This run uses the ASAP7 PDK with modified .lib files. The gates' delay, capacitance and power values were changed, so the results differ from those of the original ASAP7. The other PDK files (.lef, .gds, wire RC) are unchanged.

### src/rtl/shift_add_mult_ctrl.sv
// Sequential unsigned NxN shift-and-add multiplier on one shared 2N-bit ripple adder.
// Ports: clk, rst_n, in_valid/in_ready/a/b in, out_valid/out_ready/product out, busy. Macro: EARLY_TERM_EN.

module Sixteen_b_full_adder (
  input  logic [15:0] a,
  input  logic [15:0] b,
  input  logic        x,
  input  logic        c_in,
  output logic [15:0] sum,
  output logic        c_out
);

  logic cy;
  logic bb;

  // x inverts the b operand (add/subtract select)
  always_comb begin
    sum = '0;
    cy  = c_in;
    bb  = 1'b0;
    for (int i = 0; i < 16; i++) begin
      bb     = b[i] ^ x;
      sum[i] = a[i] ^ bb ^ cy;
      cy     = (a[i] & bb) | (cy & (a[i] ^ bb));
    end
    c_out = cy;
  end

endmodule

module shift_add_mult_ctrl #(
  parameter int N     = 8,
  parameter int CNT_W = 4
) (
  input  logic           clk,
  input  logic           rst_n,
  input  logic           in_valid,
  output logic           in_ready,
  input  logic [N-1:0]   a,
  input  logic [N-1:0]   b,
  output logic           out_valid,
  input  logic           out_ready,
  output logic [2*N-1:0] product,
  output logic           busy
);

  if (N != 8) begin : g_bad_n
    $error("shift_add_mult_ctrl: N must be 8");
  end
  if ((1 << CNT_W) <= N) begin : g_bad_cnt
    $error("shift_add_mult_ctrl: CNT_W too narrow");
  end

  typedef enum logic [1:0] {
    IDLE,
    RUN,
    DONE
  } state_t;

  state_t state;
  state_t state_nxt;

  logic [2*N-1:0] acc;
  logic [2*N-1:0] mcand;
  logic [2*N-1:0] addend;
  logic [2*N-1:0] sum;
  logic [N-1:0]   mplier;
  logic [CNT_W-1:0] cnt;
  logic           last_iter;
  logic           unused_c_out;

  assign addend = mplier[0] ? mcand : '0;

  // Accumulation cannot overflow 2N bits, so the carry-out stays 0
  Sixteen_b_full_adder u_add (
    .a     (acc),
    .b     (addend),
    .x     (1'b0),
    .c_in  (1'b0),
    .sum   (sum),
    .c_out (unused_c_out)
  );

`ifdef EARLY_TERM_EN
  // Stop once no multiplier bits remain after this iteration
  assign last_iter = (cnt == CNT_W'(N-1))
                  || (mplier[N-1:1] == '0);
`else
  assign last_iter = (cnt == CNT_W'(N-1));
`endif

  always_comb begin
    state_nxt = state;
    in_ready  = 1'b0;
    out_valid = 1'b0;
    busy      = 1'b0;
    unique case (state)
      IDLE: begin
        in_ready = 1'b1;
        if (in_valid) state_nxt = RUN;
      end
      RUN: begin
        busy = 1'b1;
        if (last_iter) state_nxt = DONE;
      end
      DONE: begin
        busy      = 1'b1;
        out_valid = 1'b1;
        if (out_ready) state_nxt = IDLE;
      end
      default: state_nxt = IDLE;
    endcase
  end

  always_ff @(posedge clk or negedge rst_n) begin
    if (!rst_n) state <= IDLE;
    else        state <= state_nxt;
  end

  always_ff @(posedge clk or negedge rst_n) begin
    if (!rst_n) begin
      acc     <= '0;
      mcand   <= '0;
      mplier  <= '0;
      cnt     <= '0;
      product <= '0;
    end else begin
      unique case (state)
        IDLE: begin
          if (in_valid) begin
            mcand  <= {{N{1'b0}}, a};
            mplier <= b;
            acc    <= '0;
            cnt    <= '0;
          end
        end
        RUN: begin
          acc    <= sum;
          mcand  <= mcand << 1;
          mplier <= mplier >> 1;
          cnt    <= cnt + CNT_W'(1);
          if (last_iter) product <= sum;
        end
        default: ;
      endcase
    end
  end

endmodule

### config.mk
export PLATFORM = asap7
export DESIGN_NAME = shift_add_mult_ctrl
export DESIGN_NICKNAME = d
export VERILOG_FILES = /design/src/rtl/shift_add_mult_ctrl.sv
export SDC_FILE = /design/constraint.sdc
export NUM_CORES = 1
export LEC_CHECK = 0
export ABC_AREA = 1
export BC_NLDM_LIB_FILES = /design/modified/asap7sc7p5t_AO_RVT_FF_nldm_211120.lib /design/modified/asap7sc7p5t_INVBUF_RVT_FF_nldm_220122.lib /design/modified/asap7sc7p5t_OA_RVT_FF_nldm_211120.lib /design/modified/asap7sc7p5t_SIMPLE_RVT_FF_nldm_211120.lib /design/modified/asap7sc7p5t_SEQ_RVT_FF_nldm_220123.lib
export BUFFER_PORTS_ARGS = -buffer_cell BUFx2_ASAP7_75t_R
export CAP_MARGIN = 15
export CORE_MARGIN = 1
export CORE_UTILIZATION = 64
export CORNER = BC
export CTS_CLUSTER_DIAMETER = 8
export CTS_CLUSTER_SIZE = 10
export DETAILED_ROUTE_END_ITERATION = 12
export PLACE_DENSITY = 0.87
export SLEW_MARGIN = 20
export SYNTH_ARGS = -nofsm -noshare
export SYNTH_HDL_FRONTEND = slang
export SYNTH_SLANG_ARGS = --single-unit
### constraint.sdc
# times in ps, capacitances in fF
create_clock -name clk -period 3110 [get_ports clk]
set_input_delay 0 -clock clk [delete_from_list [all_inputs] [get_ports clk]]
set_output_delay 0 -clock clk [all_outputs]
set_load 3 [all_outputs]
### asap7_excerpts/config.mk
# Some lines of asap7/config.mk
# A value set with ?= is a default, which the design's own settings replace.
export DONT_USE_CELLS          = *x1p*_ASAP7* *xp*_ASAP7*
export DONT_USE_CELLS          += SDF* ICG*
export MIN_ROUTING_LAYER       ?= M2
export MIN_CLK_ROUTING_LAYER   ?= M4
export MAX_ROUTING_LAYER       ?= M7
### asap7_excerpts/tech.lef
# Some lines of asap7/lef/asap7_tech_1x_201209.lef
LAYER M1
  TYPE ROUTING ;
  DIRECTION VERTICAL ;
  PITCH 0.036 ;
  WIDTH 0.018 ;
END M1
LAYER M2
  TYPE ROUTING ;
  DIRECTION HORIZONTAL ;
  WIDTH 0.018 ;
  PITCH 0.045 0.036 ;
END M2
LAYER M3
  TYPE ROUTING ;
  DIRECTION VERTICAL ;
  PITCH 0.036 ;
  WIDTH 0.018 ;
END M3
LAYER M4
  TYPE ROUTING ;
  DIRECTION HORIZONTAL ;
  PITCH 0.048 ;
  WIDTH 0.024 ;
END M4
LAYER M5
  TYPE ROUTING ;
  DIRECTION VERTICAL ;
  PITCH 0.048 ;
  WIDTH 0.024 ;
END M5
LAYER M6
  TYPE ROUTING ;
  DIRECTION HORIZONTAL ;
  PITCH 0.064 ;
  WIDTH 0.032 ;
END M6
LAYER M7
  TYPE ROUTING ;
  DIRECTION VERTICAL ;
  PITCH 0.064 ;
  WIDTH 0.032 ;
  TYPE ROUTING ;
  DIRECTION VERTICAL ;
END M7
# Some lines of asap7/lef/asap7sc7p5t_28_R_1x_220121a.lef
SITE asap7sc7p5t
  CLASS CORE ;
  SIZE 0.054 BY 0.270 ;
END asap7sc7p5t
### asap7_excerpts/setRC.tcl
# Some lines of asap7/setRC.tcl
# Resistance in kohm and capacitance in fF, per um of wire. Final timing uses extracted values instead.
set_layer_rc -layer M2 -resistance 4.62311E-02 -capacitance 1.84542E-01
set_layer_rc -layer M3 -resistance 3.63251E-02 -capacitance 1.53955E-01
set_layer_rc -layer M4 -resistance 2.03083E-02 -capacitance 1.89434E-01
set_layer_rc -layer M5 -resistance 1.93005E-02 -capacitance 1.71593E-01
set_layer_rc -layer M6 -resistance 1.18619E-02 -capacitance 1.76146E-01
set_layer_rc -layer M7 -resistance 1.25311E-02 -capacitance 1.47030E-01
set_wire_rc -signal -resistance 3.23151E-02 -capacitance 1.73323E-01
set_wire_rc -clock -resistance 5.13971E-02 -capacitance 1.44549E-01
### asap7_excerpts/modified/cells.lib
/* modified .lib (not the original values) */
/* Excerpt of the modified library that the flow read. Cells: for some kinds of gate, the type with
   the most instances after synthesis of the first run. It also covers part of the worst setup path
   after layout of the first run. Some of that path's arcs have their delay table, with only the
   index points near the path's slews and loads. Where several tables fit an arc's edges, the
   slowest sets its delay; tables that set no delay on this path are left out. The other tables are
   samples, cut to their first index points. Units and nominal conditions, the same in each file,
   are given once. Other cells, attributes and tables are omitted. */
/* /design/modified/asap7sc7p5t_AO_RVT_FF_nldm_211120.lib (modified) */
library (asap7sc7p5t_AO_RVT_FF_nldm_211120) {
  delay_model : table_lookup;
  capacitive_load_unit (1,ff);
  leakage_power_unit : "1pW";
  time_unit : "1ps";
  voltage_unit : "1V";
  nom_voltage : 0.77;
  lu_table_template (delay_template_7x7_x1) {
    variable_1 : input_net_transition;
    variable_2 : total_output_net_capacitance;
  }
  cell (AOI21x1_ASAP7_75t_R) {
    area : 0.11664;
    leakage_power () {
      value : 133.308;
    }
    pin (Y) {
      direction : output;
      function : "(!A1 * !B) + (!A2 * !B)";
      timing () {
        related_pin : "A1";
        timing_sense : negative_unate;
        timing_type : combinational;
        cell_rise (delay_template_7x7_x1) {
          index_1 ("5, 10, 20");
          index_2 ("0.36, 0.72");
          values ( \
            "10.8023, 12.6779", \
            "12.5041, 14.5892", \
            "14.8324, 17.2333" \
          );
        }
      }
    }
    pin (A1) {
      direction : input;
      capacitance : 1.1654;
    }
    pin (A2) {
      direction : input;
      capacitance : 1.02438;
    }
    pin (B) {
      direction : input;
      capacitance : 1.16712;
    }
  }
}
/* /design/modified/asap7sc7p5t_INVBUF_RVT_FF_nldm_220122.lib (modified) */
library (asap7sc7p5t_INVBUF_RVT_FF_nldm_211120) {
  lu_table_template (delay_template_7x7_x1) {
    variable_1 : input_net_transition;
    variable_2 : total_output_net_capacitance;
  }
  cell (BUFx3_ASAP7_75t_R) {
    area : 0.08748;
    leakage_power () {
      value : 181.346;
    }
    pin (Y) {
      direction : output;
      function : "A";
      timing () {
        related_pin : "A";
        timing_sense : positive_unate;
        timing_type : combinational;
        cell_rise (delay_template_7x7_x1) {
          index_1 ("5, 10");
          index_2 ("1.44, 2.88, 5.76");
          values ( \
            "12.527, 14.3324, 17.462", \
            "14.178, 15.9598, 19.0776" \
          );
        }
      }
    }
    pin (A) {
      direction : input;
      capacitance : 0.887697;
    }
  }
  cell (INVx1_ASAP7_75t_R) {
    area : 0.04374;
    leakage_power () {
      value : 48.9243;
    }
    pin (Y) {
      direction : output;
      function : "!A";
      timing () {
        related_pin : "A";
        timing_sense : negative_unate;
        timing_type : combinational;
        cell_fall (delay_template_7x7_x1) {
          index_1 ("40, 80, 160, 320");
          index_2 ("0.72, 1.44, 2.88");
          values ( \
            "11.7823, 16.401, 23.5548", \
            "14.6237, 20.8215, 30.2665", \
            "17.6952, 25.9622, 38.6353", \
            "20.1174, 31.1909, 48.1941" \
          );
        }
      }
    }
    pin (A) {
      direction : input;
      capacitance : 0.608507;
    }
  }
}
/* /design/modified/asap7sc7p5t_OA_RVT_FF_nldm_211120.lib (modified) */
library (asap7sc7p5t_OA_RVT_FF_nldm_211120) {
  lu_table_template (delay_template_7x7_x1) {
    variable_1 : input_net_transition;
    variable_2 : total_output_net_capacitance;
  }
  cell (OAI22x1_ASAP7_75t_R) {
    area : 0.1458;
    leakage_power () {
      value : 156.101;
    }
    pin (Y) {
      direction : output;
      function : "(!A1 * !A2) + (!B1 * !B2)";
      timing () {
        related_pin : "A1";
        timing_sense : negative_unate;
        timing_type : combinational;
        cell_rise (delay_template_7x7_x1) {
          index_1 ("5, 10, 20");
          index_2 ("0.72, 1.44");
          values ( \
            "13.7913, 17.4764", \
            "15.828, 19.5023", \
            "18.8091, 23.1524" \
          );
        }
      }
    }
    pin (A1) {
      direction : input;
      capacitance : 1.28147;
    }
    pin (A2) {
      direction : input;
      capacitance : 1.42865;
    }
    pin (B1) {
      direction : input;
      capacitance : 1.1817;
    }
    pin (B2) {
      direction : input;
      capacitance : 1.33671;
    }
  }
}
/* /design/modified/asap7sc7p5t_SIMPLE_RVT_FF_nldm_211120.lib (modified) */
library (asap7sc7p5t_SIMPLE_RVT_FF_nldm_250407) {
  lu_table_template (delay_template_7x7) {
    variable_1 : input_net_transition;
    variable_2 : total_output_net_capacitance;
  }
  power_lut_template (power_template_7x7) {
    variable_1 : input_transition_time;
    variable_2 : total_output_net_capacitance;
  }
  cell (AND3x1_ASAP7_75t_R) {
    area : 0.08748;
    cell_leakage_power : 71.5754;
    leakage_power () {
      value : 71.5754;
    }
    pin (Y) {
      direction : output;
      function : "(A * B * C)";
      timing () {
        related_pin : "A";
        timing_sense : positive_unate;
        timing_type : combinational;
        cell_rise (delay_template_7x7) {
          index_1 ("5, 10");
          index_2 ("0.72, 1.44");
          values ( \
            "16.1947, 18.8268", \
            "17.4858, 20.1032" \
          );
        }
      }
    }
    pin (A) {
      direction : input;
      capacitance : 0.77092;
    }
    pin (B) {
      direction : input;
      capacitance : 0.722687;
    }
    pin (C) {
      direction : input;
      capacitance : 0.761592;
    }
  }
  cell (FAx1_ASAP7_75t_R) {
    area : 0.20412;
    cell_leakage_power : 110.527;
    leakage_power () {
      value : 110.527;
    }
    pin (CON) {
      direction : output;
      function : "(!A * !B) + (!A * !CI) + (!B * !CI)";
      timing () {
        related_pin : "B";
        timing_sense : negative_unate;
        timing_type : combinational;
        when : "(!A * CI)";
        cell_rise (delay_template_7x7) {
          index_1 ("20, 40, 80, 160");
          index_2 ("0.72, 1.44, 2.88, 5.76");
          values ( \
            "36.796, 44.2293, 58.7264, 87.1363", \
            "46.7876, 55.5714, 70.6532, 99.1634", \
            "60.5357, 71.8573, 91.2651, 123.528", \
            "80.1295, 94.6797, 119.574, 161.558" \
          );
        }
      }
    }
    pin (SN) {
      direction : output;
      function : "(A * B * !CI) + (A * !B * CI) + (!A * B * CI) + (!A * !B * !CI)";
    }
    pin (A) {
      direction : input;
      capacitance : 2.08415;
    }
    pin (B) {
      direction : input;
      capacitance : 2.28682;
    }
    pin (CI) {
      direction : input;
      capacitance : 1.68432;
    }
  }
  cell (NAND2x1_ASAP7_75t_R) {
    area : 0.08748;
    cell_leakage_power : 64.9903;
    leakage_power () {
      value : 64.9903;
    }
    pin (Y) {
      direction : output;
      function : "(!A) + (!B)";
      timing () {
        related_pin : "A";
        timing_sense : negative_unate;
        timing_type : combinational;
        cell_rise (delay_template_7x7) {
          index_1 ("10, 20, 40");
          index_2 ("1.44, 2.88");
          values ( \
            "15.9715, 21.4575", \
            "20.5673, 26.2696", \
            "27.4016, 34.8316" \
          );
        }
      }
      timing () {
        related_pin : "B";
        timing_sense : negative_unate;
        timing_type : combinational;
        cell_fall (delay_template_7x7) {
          index_1 ("10, 20, 40");
          index_2 ("0.72, 1.44");
          values ( \
            "8.70044, 11.2656", \
            "10.5371, 13.9421", \
            "12.6194, 17.1891" \
          );
        }
      }
      internal_power () {
        related_pin : "B";
        rise_power (power_template_7x7) {
          index_1 ("5, 10");
          index_2 ("0.72, 1.44");
          values ( \
            "0.227913, 0.249183", \
            "0.20787, 0.226324" \
          );
        }
      }
    }
    pin (A) {
      direction : input;
      capacitance : 0.981872;
    }
    pin (B) {
      direction : input;
      capacitance : 0.9833;
    }
  }
  cell (NAND3x1_ASAP7_75t_R) {
    area : 0.16038;
    pin (Y) {
      direction : output;
      function : "(!A) + (!B) + (!C)";
      timing () {
        related_pin : "C";
        timing_sense : negative_unate;
        timing_type : combinational;
        cell_fall (delay_template_7x7) {
          index_1 ("20, 40");
          index_2 ("0.72, 1.44");
          values ( \
            "12.0248, 14.3459", \
            "13.5863, 16.2848" \
          );
        }
      }
    }
    pin (A) {
      direction : input;
      capacitance : 1.29282;
    }
    pin (B) {
      direction : input;
      capacitance : 1.25758;
    }
    pin (C) {
      direction : input;
      capacitance : 1.2134;
    }
  }
  cell (NOR2x1_ASAP7_75t_R) {
    area : 0.08748;
    cell_leakage_power : 62.3871;
    leakage_power () {
      value : 62.3871;
    }
    pin (Y) {
      direction : output;
      function : "(!A * !B)";
      timing () {
        related_pin : "B";
        timing_sense : negative_unate;
        timing_type : combinational;
        cell_fall (delay_template_7x7) {
          index_1 ("160, 320");
          index_2 ("1.44, 2.88");
          values ( \
            "41.0533, 57.0845", \
            "53.3989, 74.5304" \
          );
        }
      }
      internal_power () {
        related_pin : "B";
        rise_power (power_template_7x7) {
          index_1 ("5, 10, 20");
          index_2 ("0.72, 1.44, 2.88");
          values ( \
            "0.594433, 0.60817, 0.619219", \
            "0.579159, 0.590551, 0.605565", \
            "0.57646, 0.58224, 0.591815" \
          );
        }
      }
    }
    pin (A) {
      direction : input;
      capacitance : 1.02407;
    }
    pin (B) {
      direction : input;
      capacitance : 1.03794;
    }
  }
  cell (TIEHIx1_ASAP7_75t_R) {
    area : 0.04374;
    cell_leakage_power : 1.30592;
    leakage_power () {
      value : 1.30592;
    }
    pin (H) {
      direction : output;
      function : "1";
    }
  }
  cell (XNOR2x2_ASAP7_75t_R) {
    area : 0.16038;
    cell_leakage_power : 160.54;
    leakage_power () {
      value : 160.54;
    }
    pin (Y) {
      direction : output;
      function : "(A * B) + (!A * !B)";
      timing () {
        related_pin : "A";
        timing_sense : non_unate;
        timing_type : combinational;
        cell_rise (delay_template_7x7) {
          index_1 ("5, 10");
          index_2 ("1.44, 2.88");
          values ( \
            "32.9691, 36.5743", \
            "34.8062, 38.42" \
          );
        }
      }
    }
    pin (A) {
      direction : input;
      capacitance : 1.38527;
    }
    pin (B) {
      direction : input;
      capacitance : 1.29836;
    }
  }
}
/* /design/modified/asap7sc7p5t_SEQ_RVT_FF_nldm_220123.lib (modified) */
library (asap7sc7p5t_SEQ_RVT_FF_nldm_220123) {
  lu_table_template (delay_template_7x7) {
    variable_1 : input_net_transition;
    variable_2 : total_output_net_capacitance;
  }
  power_lut_template (passive_power_template_7x1) {
    variable_1 : input_transition_time;
  }
  cell (DFFASRHQNx1_ASAP7_75t_R) {
    area : 0.37908;
    leakage_power () {
      value : 169.697;
    }
    pin (QN) {
      direction : output;
      function : "IQN";
      timing () {
        related_pin : "CLK";
        timing_sense : non_unate;
        timing_type : rising_edge;
        cell_rise (delay_template_7x7) {
          index_1 ("20, 40, 80");
          index_2 ("5.76, 11.52, 23.04, 46.08");
          values ( \
            "96.3522, 122.742, 171.891, 269.054", \
            "102.636, 129.016, 178.195, 275.202", \
            "110.861, 137.255, 186.33, 283.605" \
          );
        }
      }
    }
    pin (CLK) {
      direction : input;
      capacitance : 0.49812;
      internal_power () {
        when : "(!D * !RESETN * !SETN * !QN)";
        rise_power (passive_power_template_7x1) {
          index_1 ("5, 10");
          values ( \
            "0.37464, 0.369219" \
          );
        }
      }
    }
    pin (D) {
      direction : input;
      capacitance : 0.617195;
    }
    pin (RESETN) {
      direction : input;
      capacitance : 0.79488;
    }
    pin (SETN) {
      direction : input;
      capacitance : 1.15282;
    }
    ff (IQN,IQNN) {
      clear : "!SETN";
      clocked_on : "CLK";
      next_state : "!D";
      preset : "!RESETN";
    }
  }
}
(results with the modified .lib)
Cells and area after synthesis of the first run, for the excerpt's cell types

Instances and area:

| cell type        | number | area (um2) |
|---|---|---|
| NAND2x1          | 90     | 7.873 |
| INVx1            | 81     | 3.543 |
| DFFASRHQNx1      | 62     | 23.503 |
| NOR2x1           | 44     | 3.849 |
| OAI22x1          | 23     | 3.353 |
| AND3x1           | 17     | 1.487 |
| FAx1             | 14     | 2.858 |
| BUFx3            | 7      | 0.612 |
| AOI21x1          | 3      | 0.350 |
| NAND3x1          | 1      | 0.160 |
| XNOR2x2          | 1      | 0.160 |
| TIEHIx1          | 1      | 0.044 |
| other types (10) | 26     | 2.362 |
| total            | 370    | 50.155 |

Cell delays on the worst setup path of the routed design of the first run

Loads are pin plus wire capacitance. Wire resistance can move a delay away from a plain table lookup.

Path kind: register -> register
Clock arrival at the launching flip-flop: 50.0 ps

Arcs:

| cell type      | pins      | edge in and out | wire delay to the input (ps) | slew at the input (ps) | load capacitance (fF) | arc delay (ps) | arrival at the output (ps) |
|---|---|---|---|---|---|---|---|
| DFFASRHQNx1    | CLK to QN | rise to rise    | 0.0                          | 23.1                   | 19.25                 | 155.5          | 205.5 |
| NOR2x1         | B to Y    | rise to fall    | 3.0                          | 202.1                  | 2.32                  | 54.9           | 263.4 |
| FAx1           | B to CON  | fall to rise    | 0.1                          | 73.9                   | 0.73                  | 58.6           | 322.1 |
| INVx1          | A to Y    | rise to fall    | 0.0                          | 73.2                   | 1.75                  | 22.0           | 344.1 |
| FAx1           | CI to CON | fall to rise    | 0.1                          | 29.4                   | 0.63                  | 37.9           | 382.1 |
| INVx1          | A to Y    | rise to fall    | 0.0                          | 72.0                   | 1.84                  | 22.4           | 404.5 |
| FAx1           | CI to CON | fall to rise    | 0.1                          | 30.1                   | 0.79                  | 40.0           | 444.6 |
| INVx1          | A to Y    | rise to fall    | 0.1                          | 74.6                   | 1.81                  | 22.5           | 467.2 |
| FAx1           | CI to CON | fall to rise    | 0.1                          | 30.3                   | 0.66                  | 38.7           | 506.0 |
| INVx1          | A to Y    | rise to fall    | 0.0                          | 72.7                   | 1.77                  | 22.0           | 528.1 |
| FAx1           | CI to CON | fall to rise    | 0.1                          | 29.6                   | 0.66                  | 38.3           | 566.5 |
| INVx1          | A to Y    | rise to fall    | 0.0                          | 72.8                   | 1.73                  | 21.8           | 588.4 |
| (+11 left out) | --        | --              | --                           | --                     | --                    | --             | -- |
| INVx1          | A to Y    | rise to fall    | 0.0                          | 73.4                   | 2.35                  | 25.8           | 957.6 |
| FAx1           | B to CON  | fall to rise    | 0.1                          | 34.2                   | 0.76                  | 44.4           | 1002.2 |
| INVx1          | A to Y    | rise to fall    | 0.1                          | 72.8                   | 1.79                  | 22.2           | 1024.4 |
| FAx1           | CI to CON | fall to rise    | 0.1                          | 29.8                   | 0.64                  | 38.2           | 1062.7 |
| INVx1          | A to Y    | rise to fall    | 0.0                          | 71.9                   | 2.39                  | 25.7           | 1088.5 |
| FAx1           | B to CON  | fall to rise    | 0.2                          | 34.2                   | 1.69                  | 54.8           | 1143.5 |
| INVx1          | A to Y    | rise to fall    | 0.1                          | 88.8                   | 1.03                  | 17.7           | 1161.2 |
| NAND2x1        | B to Y    | fall to rise    | 0.0                          | 25.1                   | 2.35                  | 23.6           | 1184.9 |
| NAND3x1        | C to Y    | rise to fall    | 0.2                          | 35.4                   | 1.10                  | 14.6           | 1199.6 |
| NAND2x1        | A to Y    | fall to rise    | 0.1                          | 27.4                   | 2.22                  | 26.5           | 1226.2 |
| NAND2x1        | B to Y    | rise to fall    | 0.1                          | 31.0                   | 1.21                  | 14.4           | 1240.7 |
| NAND2x1        | B to Y    | fall to rise    | 0.1                          | 18.8                   | 1.07                  | 15.5           | 1256.3 |

Arrival time: 1256.4 ps
Required time: 3140.6 ps
Setup slack: 1884.1 ps

(results with the modified .lib)
==> impl_metrics.csv, run 1 <==
group,metric,value,unit
outcome,status,"finished, final reports clean",
global_routing,grt_pass1_vias,3324,
power_and_ir_drop,leakage,31.0,nW
routing,first_pass_iters,4,
yosys,ys_types,22,
yosys,syn_area,50.2,um2
sta,worstMarginPinSlew,245,ps
floorplan,core,76.0,um2
routing,wl_per_cell,1.39,um
critical_path,path_delay_family,"adder cells",
floorplan,io_pins,39,
placed_design,dpl.hpwl,525,um
run,cap_violations,0,
yosys,synthCells,370,
critical_path,slowest_stage,"DFFASRHQNx1",
finish,final_cells,581,
critical_path,setup.worst_path.end_class,"flip-flop",
floorplan,fp.dieArea,118,um2
clocking,cts.sinks,62,
clocking,numCtsBuffers,9,
global_routing,grt_max_degree,63,
global_routing,gr-usage-all-layers,8.85,%
routing,dr_total_vias,3294,
placed_design,placedCellCount,520,
sta,hold_viol,0,
placed_design,placement.io_buffers,38,
routing,wl_m4,77,um
clocking,worst_setup_hold_path_clk_slew,24,ps
critical_path,required,3141,ps
sta,finalCriticalPeriod,1226,ps
finish,final_cell_mix,"92 x BUFx2, 90 x NAND2x1, 82 x INVx1",
routing,viasPerCell,5.67,
sta,final.setup.worst_slack,1884,ps
routing,drc_errors,0,
floorplan,rows,32,
clocking,cts_max_level,3,
sta,relSlewSlack,23.5,%
floorplan,initial_utilization,66.0,%
sta,finClkSkew,4.18,ps
yosys,synth_warnings,1,
finish,multi_input_area,21.8,um2
finish,synthToLayoutAreaGrowth,21.7,%
hold_path,hp-class,"in2reg",
finish,final_common_cell,"BUFx2",
yosys,ys_seq_area_share,46.9,%
finish,nNetsFinal,546,
sta,rsz0062_at_grt,"no",
yosys,ys_ff_latch,62,
placed_design,post-place-ws,1882,ps
clocking,cts_resized,0,
routing,wl_m2,272,um
critical_path,critPathMaxFanout,17,
sta,final-setup-viol-count,0,
clocking,cts_tree,"done",
global_routing,gr-total-overflow,0,
finish,diodes,0,
critical_path,cp.arrival,1256,ps
critical_path,critPathBufInv,14,
placed_design,place.gp.congestion,0.550,
clocking,clkLatencyLatePin,51,ps
clocking,cts_buffer_depth,2,
critical_path,cp-start-kind,"flip-flop",
routing,wl_m3,430,um
critical_path,crit_type,"reg2reg",
sta,min_period_over_period,39.4,%
yosys,syn_area_per_cell,0.136,um2
power_and_ir_drop,cellPowerDensity,3130,nW/um2
finish,fillers,375,
routing,wirelength,805,um
finish,seq_area,23.5,um2
finish,drive_gt1_share,22.1,%
sta,tns,0,ps
routing,antenna_left,0,
sta,finalMaxSlewViolations,0,
global_routing,grt_pass1_wl,1400,um
floorplan,die_w,10.9,um
critical_path,cpPeakStageDelay,155,ps
clocking,clockRootBuffer,"BUFx2",
routing,highest_layer,"M5",
floorplan,die_h,10.9,um
sta,max_clock_freq,0.816,GHz
routing,drtIter0Drc,66,
power_and_ir_drop,peakVddDrop,0.800,mV
power_and_ir_drop,finalPower,0.191,mW
## synth_stat cells, drive strengths merged
master,number,area [um2]
NAND2,91,8.02
DFFASRHQN,62,23.5
OAI21,2,0.233
AO21,3,0.262
OA21,1,0.102
AND2,7,0.671
XOR2,1,0.160
NAND3,1,0.160
AOI21,3,0.350
OAI22,23,3.35
TIEHI,1,0.0437
INV,84,3.72
NOR2,44,3.85
FA,14,2.86
XNOR2,1,0.160
AND3,18,1.59
BUF,14,1.12
## per-stage QoR
step / utilization, % / area (um2) / hold slack (ps)
3_3_place_gp: 74.2 / 56.4 / 8.84
5_1_grt: 80.3 / 61.1 / 2.03
6_report: 80.3 / 61.1 / 3.12
4_1_cts: 80.2 / 61.0 / 1.50
3_5_place_dp: 74.2 / 56.4 / 9.61
2_1_floorplan: - / 52.8 / -27.0
## path summary, 6_finish.rpt
| path | cells past startpoint | from | end | slack (ps) |
|---|---|---|---|---|
| worst max-delay path | 34 | mplier[0] | acc[15] | 1884 |
| worst min-delay path | 6 | a[4] | mcand[4] | 3 |
| worst max register to register | 34 | mplier[0] | acc[15] | 1884 |
| worst min register to register | 1 | acc[11] | acc[11] | 65 |
| max in group asynchronous | 5 | rst_n | mplier[3] | 3034 |
| min in group asynchronous | 5 | rst_n | product[13] | 9 |
## worst register-to-register path, delay by kind of cell (launching register included)
| family | cells | stage delay [ps] |
|---|---|---|
| buffers and inverters | 14 | 313 |
| flip-flops | 1 | 155 |
| AND/OR/NAND/NOR | 6 | 153 |
| adder cells (fa/ha/maj) | 14 | 585 |
## timing repair
| action | in CTS | in global routing |
|---|---|---|
| hold buffers | 44 | 1 |
| hold endpoints to repair | 79 | 1 |
| setup buffers | 0 | 0 |
## routing by layer
layer,vias up,track usage (%)
M7,-,0
M6,0,0
M5,0,2.92
M4,29,2.71
M3,179,18.9
M2,1803,18.7
M1,1283,-
## cells by family after synthesis
logic type | count (synthesis) | synth area share, %
simple gates | 161 | 28.5
buf+inv | 98 | 9.65
flops | 62 | 46.9
compound gates | 32 | 8.58
fa+ha+maj | 14 | 5.70
xor+xnor | 2 | 0.640
other cells | 1 | 0.0872
## area by class of cell
cell class	instances	share of cell area, %
tie cells	62	4.44
clock inverters	2	0.191
multi-input cells	209	35.6
inverters	84	6.09
flip-flops and latches	62	38.5
well taps	64	3.06
clock buffers	14	2.03
repair buffers	84	10.1
## sequential cells by signal, summed over array words and instances (netlist names)
signal / flops
product: 16
cnt: 4
state: 2
acc: 16
mcand: 16
mplier: 8
## power breakdown
group | internal, mW | total [mW] | switching (mW)
clock | 0.00954 | 0.0203 | 0.0108
combinational | 0.0434 | 0.105 | 0.0611
sequential | 0.0547 | 0.0662 | 0.0116
(Power assumes the default switching activity.)
==> run 2, diff against run 1 <==
- CORE_UTILIZATION: 64 -> 59
- PLACE_DENSITY: 0.87 -> 0.81
- clock period: 3110 -> 1216 ps (I/O delays scaled with it)
(results with the modified .lib)
==> impl_metrics.csv, run 2 (synthesized netlist as in run 1, its figures left out) <==
group,metric,value,unit
outcome,status,"finished, final reports clean",
sta,finalCriticalPeriod,1114,ps
sta,relSlewSlack,28.3,%
finish,largestRegisters,"acc: 16 flops, mcand: 16 flops, product: 16 flops",
critical_path,crit_path_frequent_cell,"INVx1",
routing,viasPerCell,5.63,
critical_path,cp-startpoint,"mplier[0]",
routing,drc_errors,0,
critical_path,critPathMaxFanout,12,
critical_path,required,1246,ps
floorplan,fp.dieArea,126,um2
routing,dr_total_vias,3289,
finish,synthToLayoutAreaGrowth,22.0,%
floorplan,io_pins,39,
clocking,worst_setup_hold_path_clk_slew,25,ps
power_and_ir_drop,leakage,31.1,nW
clocking,cts_max_level,3,
floorplan,die_h,11.2,um
power_and_ir_drop,p_sw_share,44.0,%
routing,drtIter0Drc,119,
placed_design,postPlaceCellArea,56.7,um2
placed_design,dpl.hpwl,539,um
finish,diodes,0,
power_and_ir_drop,power_frac_seq,34.2,%
clocking,cts_resized,0,
sta,finClkSkew,4.26,ps
clocking,cts.sinks,62,
power_and_ir_drop,p_sw,0.213,mW
clocking,clockRootBuffer,"BUFx2",
global_routing,gr-total-overflow,0,
critical_path,rr_startpoint,"mplier[0]",
sta,tns,0,ps
hold_path,hp-class,"in2reg",
power_and_ir_drop,internal-power,0.272,mW
critical_path,crit_type,"reg2reg",
critical_path,slowest_stage,"DFFASRHQNx1",
hold_path,hold_path_end,"mcand[2]",
clocking,cts_buffer_depth,2,
critical_path,r2r_setup_slack,102,ps
global_routing,grt_max_degree,63,
sta,worstMarginPinSlew,230,ps
finish,fillers,435,
hold_path,worstHoldPathCells,6,
placed_design,place.gp.congestion,0.542,
global_routing,grt_pass1_wl,1410,um
finish,nNetsFinal,547,
routing,wl_per_cell,1.39,um
critical_path,cp-start-kind,"flip-flop",
power_and_ir_drop,comb_power_share,55.3,%
critical_path,cpPeakStageDelay,101,ps
finish,final_cell_mix,"91 x BUFx2, 90 x NAND2x1, 82 x INVx1",
floorplan,core,81.8,um2
run,cap_violations,0,
global_routing,gr-usage-all-layers,8.62,%
routing,wirelength,814,um
power_and_ir_drop,peakVddDrop,1.98,mV
hold_path,worstHoldStart,"a[2]",
sta,min_period_over_period,91.6,%
placed_design,placement.io_buffers,38,
sta,max_clock_freq,0.898,GHz
routing,first_pass_iters,3,
clocking,clkLatencyLatePin,52,ps
power_and_ir_drop,cellPowerDensity,7930,nW/um2
critical_path,reg2regPathDepth,36,
critical_path,r2r_end,"acc[15]",
finish,drive_gt1_share,22.2,%
floorplan,initial_utilization,61.3,%
clocking,cts_tree,"done",
routing,antenna_left,0,
finish,final_common_cell,"BUFx2",
sta,finalMaxSlewViolations,0,
sta,rsz0062_at_grt,"no",
clocking,numCtsBuffers,9,
power_and_ir_drop,clkPwrFrac,10.5,%
finish,postLayoutCellArea,61.2,um2
critical_path,cp.arrival,1144,ps
floorplan,rows,33,
sta,hold_viol,0,
floorplan,die_w,11.2,um
critical_path,setup.worst_path.end_class,"flip-flop",
global_routing,grt_pass1_vias,3219,
power_and_ir_drop,finalPower,0.485,mW
sta,final-setup-viol-count,0,
-- run 2: changes by cell type in the layout (fill, tap and decap cells not counted) --
cell,delta
BUFx3,+2
INVx3,+1
BUFx4f,-2
BUFx2,-1
BUFx5,+1
-- run 2: critical path: cells and delay by family, from the launching register on --
kind / cells / cell delay [ps]
adders and majority gates: 14 / 537
buffers and inverters: 16 / 345
and+or+nand+nor: 6 / 106
DFF: 1 / 101
-- run 2: layout make-up --
type	instances	area (um2)	share of cell area, %
clock buffers	13	1.12	1.84
clock inverters	3	0.190	0.310
inverters	84	3.72	6.08
multi-input cells	209	21.8	35.6
flip-flops and latches	62	23.5	38.4
well taps	66	1.92	3.15
tie cells	62	2.71	4.43
repair buffers	85	6.24	10.2
-- run 2: layer usage --
| layer | wire length (um) | GRT usage, % | vias to the layer above |
|---|---|---|---|
| M1 | - | - | 1284 |
| M2 | 296 | 19.2 | 1804 |
| M3 | 409 | 17.6 | 175 |
| M4 | 88 | 2.84 | 26 |
| M5 | 20 | 2.61 | 0 |
| M6 | 0 | 0 | 0 |
| M7 | 0 | 0 | - |
-- run 2: worst max-delay path by stage --
stage | to | slack [ps] | cells after the start
after floorplan | product[15] | 156 | 36
after CTS | acc[15] | 92 | 36
after global placement | product[15] | 120 | 36
after detailed placement | product[15] | 102 | 36
after global routing | product[15] | 39 | 36
final | acc[15] | 102 | 36
-- run 2: power by group through the flow --
stage,sequential (mW),combinational [mW],clock [mW]
4_1_cts,0.166,0.268,0.0512
5_1_grt,0.168,0.282,0.0537
2_1_floorplan,0.164,0.233,0
6_report,0.166,0.268,0.0508
3_5_place_dp,0.169,0.263,0
3_3_place_gp,0.168,0.260,0
-- run 2: timing repair --
item,4_1_cts,5_1_grt
endpoints found under the hold margin,79,0
hold buffers,44,0
setup buffers,0,0
-- run 2: through the flow --
step / utilization, % / setup WS (ps) / hold WS, ps / std cells
final: 74.8 / 102 / 2.31 / 584
after global routing: 74.8 / 38.7 / 1.49 / 584
after CTS: 74.8 / 91.9 / 0.783 / 584
after detailed placement: 69.3 / 102 / 10.1 / 524
after global placement: 69.3 / 120 / 8.54 / 524
after floorplan: - / 156 / -27.0 / 431
==> run 3, diff against run 2 <==
- GPL_TIMING_DRIVEN: not set -> 0
(results with the modified .lib)
==> impl_metrics.csv, run 3 (synthesized netlist as in run 1, its figures left out) <==
group,metric,value,unit
global_routing,grt_pass1_vias,3429,
clocking,postCtsSetupBuffers,0,
routing,drc_errors,0,
finish,postLayoutCellArea,61.8,um2
power_and_ir_drop,p_sw,0.217,mW
placed_design,postPlaceCellArea,57.5,um2
routing,wl_m3,470,um
clocking,clkLatencyLatePin,51,ps
finish,diodes,0,
sta,min_period_over_period,93.0,%
placed_design,placedCellCount,535,
sta,final-setup-viol-count,0,
floorplan,fp.dieArea,126,um2
finish,final_common_cell,"BUFx2",
finish,final_cells,592,
clocking,cts_hold_buf,44,
routing,wirelength,885,um
floorplan,rows,33,
placed_design,dpl.hpwl,604,um
routing,dr_total_vias,3411,
routing,viasPerCell,5.76,
placed_design,place.gp.congestion,0.553,
finish,drive_gt1_share,23.6,%
sta,finalCriticalPeriod,1131,ps
clocking,cts_tree,"done",
clocking,cts_buffer_depth,2,
routing,first_pass_iters,4,
floorplan,die_w,11.2,um
finish,final_cell_mix,"98 x BUFx2, 90 x NAND2x1, 81 x INVx1",
routing,wl_m4,78,um
critical_path,setup.worst_path.end_class,"flip-flop",
critical_path,path_delay_family,"adder cells",
critical_path,critPathMaxFanout,10,
power_and_ir_drop,power_frac_seq,33.8,%
floorplan,initial_utilization,61.3,%
critical_path,cpPeakStageDelay,68,ps
critical_path,cp-start-kind,"flip-flop",
power_and_ir_drop,finalPower,0.486,mW
routing,wl_m2,307,um
floorplan,io_pins,39,
sta,finalMaxSlewViolations,0,
sta,worstMarginPinSlew,241,ps
power_and_ir_drop,clkPwrFrac,9.6,%
routing,wl_per_cell,1.49,um
floorplan,core,81.8,um2
sta,tns,0,ps
clocking,cts_resized,0,
global_routing,grt_pass1_wl,1530,um
finish,largestRegisters,"acc: 16 flops, mcand: 16 flops, product: 16 flops",
power_and_ir_drop,peakVddDrop,2.13,mV
critical_path,crit_path_frequent_cell,"FAx1",
placed_design,placement.io_buffers,38,
power_and_ir_drop,cellPowerDensity,7860,nW/um2
global_routing,grt_max_degree,63,
floorplan,die_h,11.2,um
sta,rsz0062_at_grt,"no",
clocking,clockRootBuffer,"BUFx2",
clocking,worst_setup_hold_path_clk_slew,22,ps
clocking,numCtsBuffers,9,
hold_path,hp-class,"in2async",
global_routing,gr-total-overflow,0,
global_routing,gr-usage-all-layers,9.52,%
sta,relSlewSlack,24.8,%
finish,nNetsFinal,558,
sta,max_clock_freq,0.884,GHz
finish,synthToLayoutAreaGrowth,23.2,%
sta,hold_viol,1,
outcome,status,"finished, violations left",
power_and_ir_drop,internal-power,0.269,mW
power_and_ir_drop,p_sw_share,44.6,%
critical_path,slowest_stage,"DFFASRHQNx1",
critical_path,required,1245,ps
clocking,cts_max_level,3,
power_and_ir_drop,comb_power_share,56.6,%
critical_path,crit_type,"reg2reg",
run,cap_violations,0,
clocking,cts.sinks,62,
outcome,violations,"hold timing",
sta,finClkSkew,4.28,ps
routing,drtIter0Drc,67,
finish,fin_util,75.6,%
critical_path,cp.arrival,1160,ps
critical_path,critPathBufInv,15,
sta,hold_ws,-3.97,ps
routing,antenna_left,0,
power_and_ir_drop,leakage,32.1,nW
## run 3: final cells by class
cell class / instances / area [um2]
buffer: 14 / 1.12
clock buffer: 12 / 1.01
clock inverter: 1 / 0.0729
fill: 419 / 20.0
inverter: 84 / 3.72
multi-input combinational: 209 / 21.8
sequential: 62 / 23.5
tap: 66 / 1.92
tie: 62 / 2.71
timing repair buffer: 82 / 5.98
## run 3: power groups by stage
stage	clock network [mW]	registers [mW]	logic, mW
4_1_cts	0.0468	0.164	0.274
6_report	0.0466	0.164	0.275
3_3_place_gp	0	0.166	0.264
2_1_floorplan	0	0.164	0.233
3_5_place_dp	0	0.167	0.268
5_1_grt	0.0491	0.166	0.288
## run 3: per-layer routing
layer | global-route usage [%] | part of all wire (%)
M7 | 0 | 0
M3 | 20.5 | 53
M5 | 3.25 | 3.3
M2 | 20.3 | 35
M6 | 0 | 0
M4 | 2.45 | 8.8
## run 3: worst paths after layout
path                            from  cells past startpoint  slack [ps]          end
min                            rst_n                      4          -4    mplier[4]
min reg2reg                   acc[6]                      1          66       acc[6]
max reg2reg                mplier[0]                     36          85  product[15]
max                        mplier[0]                     36          85  product[15]
min in group clk                b[5]                      6           4    mplier[5]
max in group asynchronous      rst_n                      4        1151  product[15]
## run 3: per-stage QoR
step / worst slack, ps / hold WS (ps)
final: 84.7 / -3.97
after global routing: 12.6 / 1.93
after CTS: 81.9 / 1.00
after detailed placement: 89.9 / 9.64
after global placement: 96.2 / 8.60
after floorplan: 156 / -27.0
## run 3: worst min-delay path, stage by stage
cell and delay, ps:
BUFx2 11, BUFx2 13, BUFx2 13, BUFx2 70
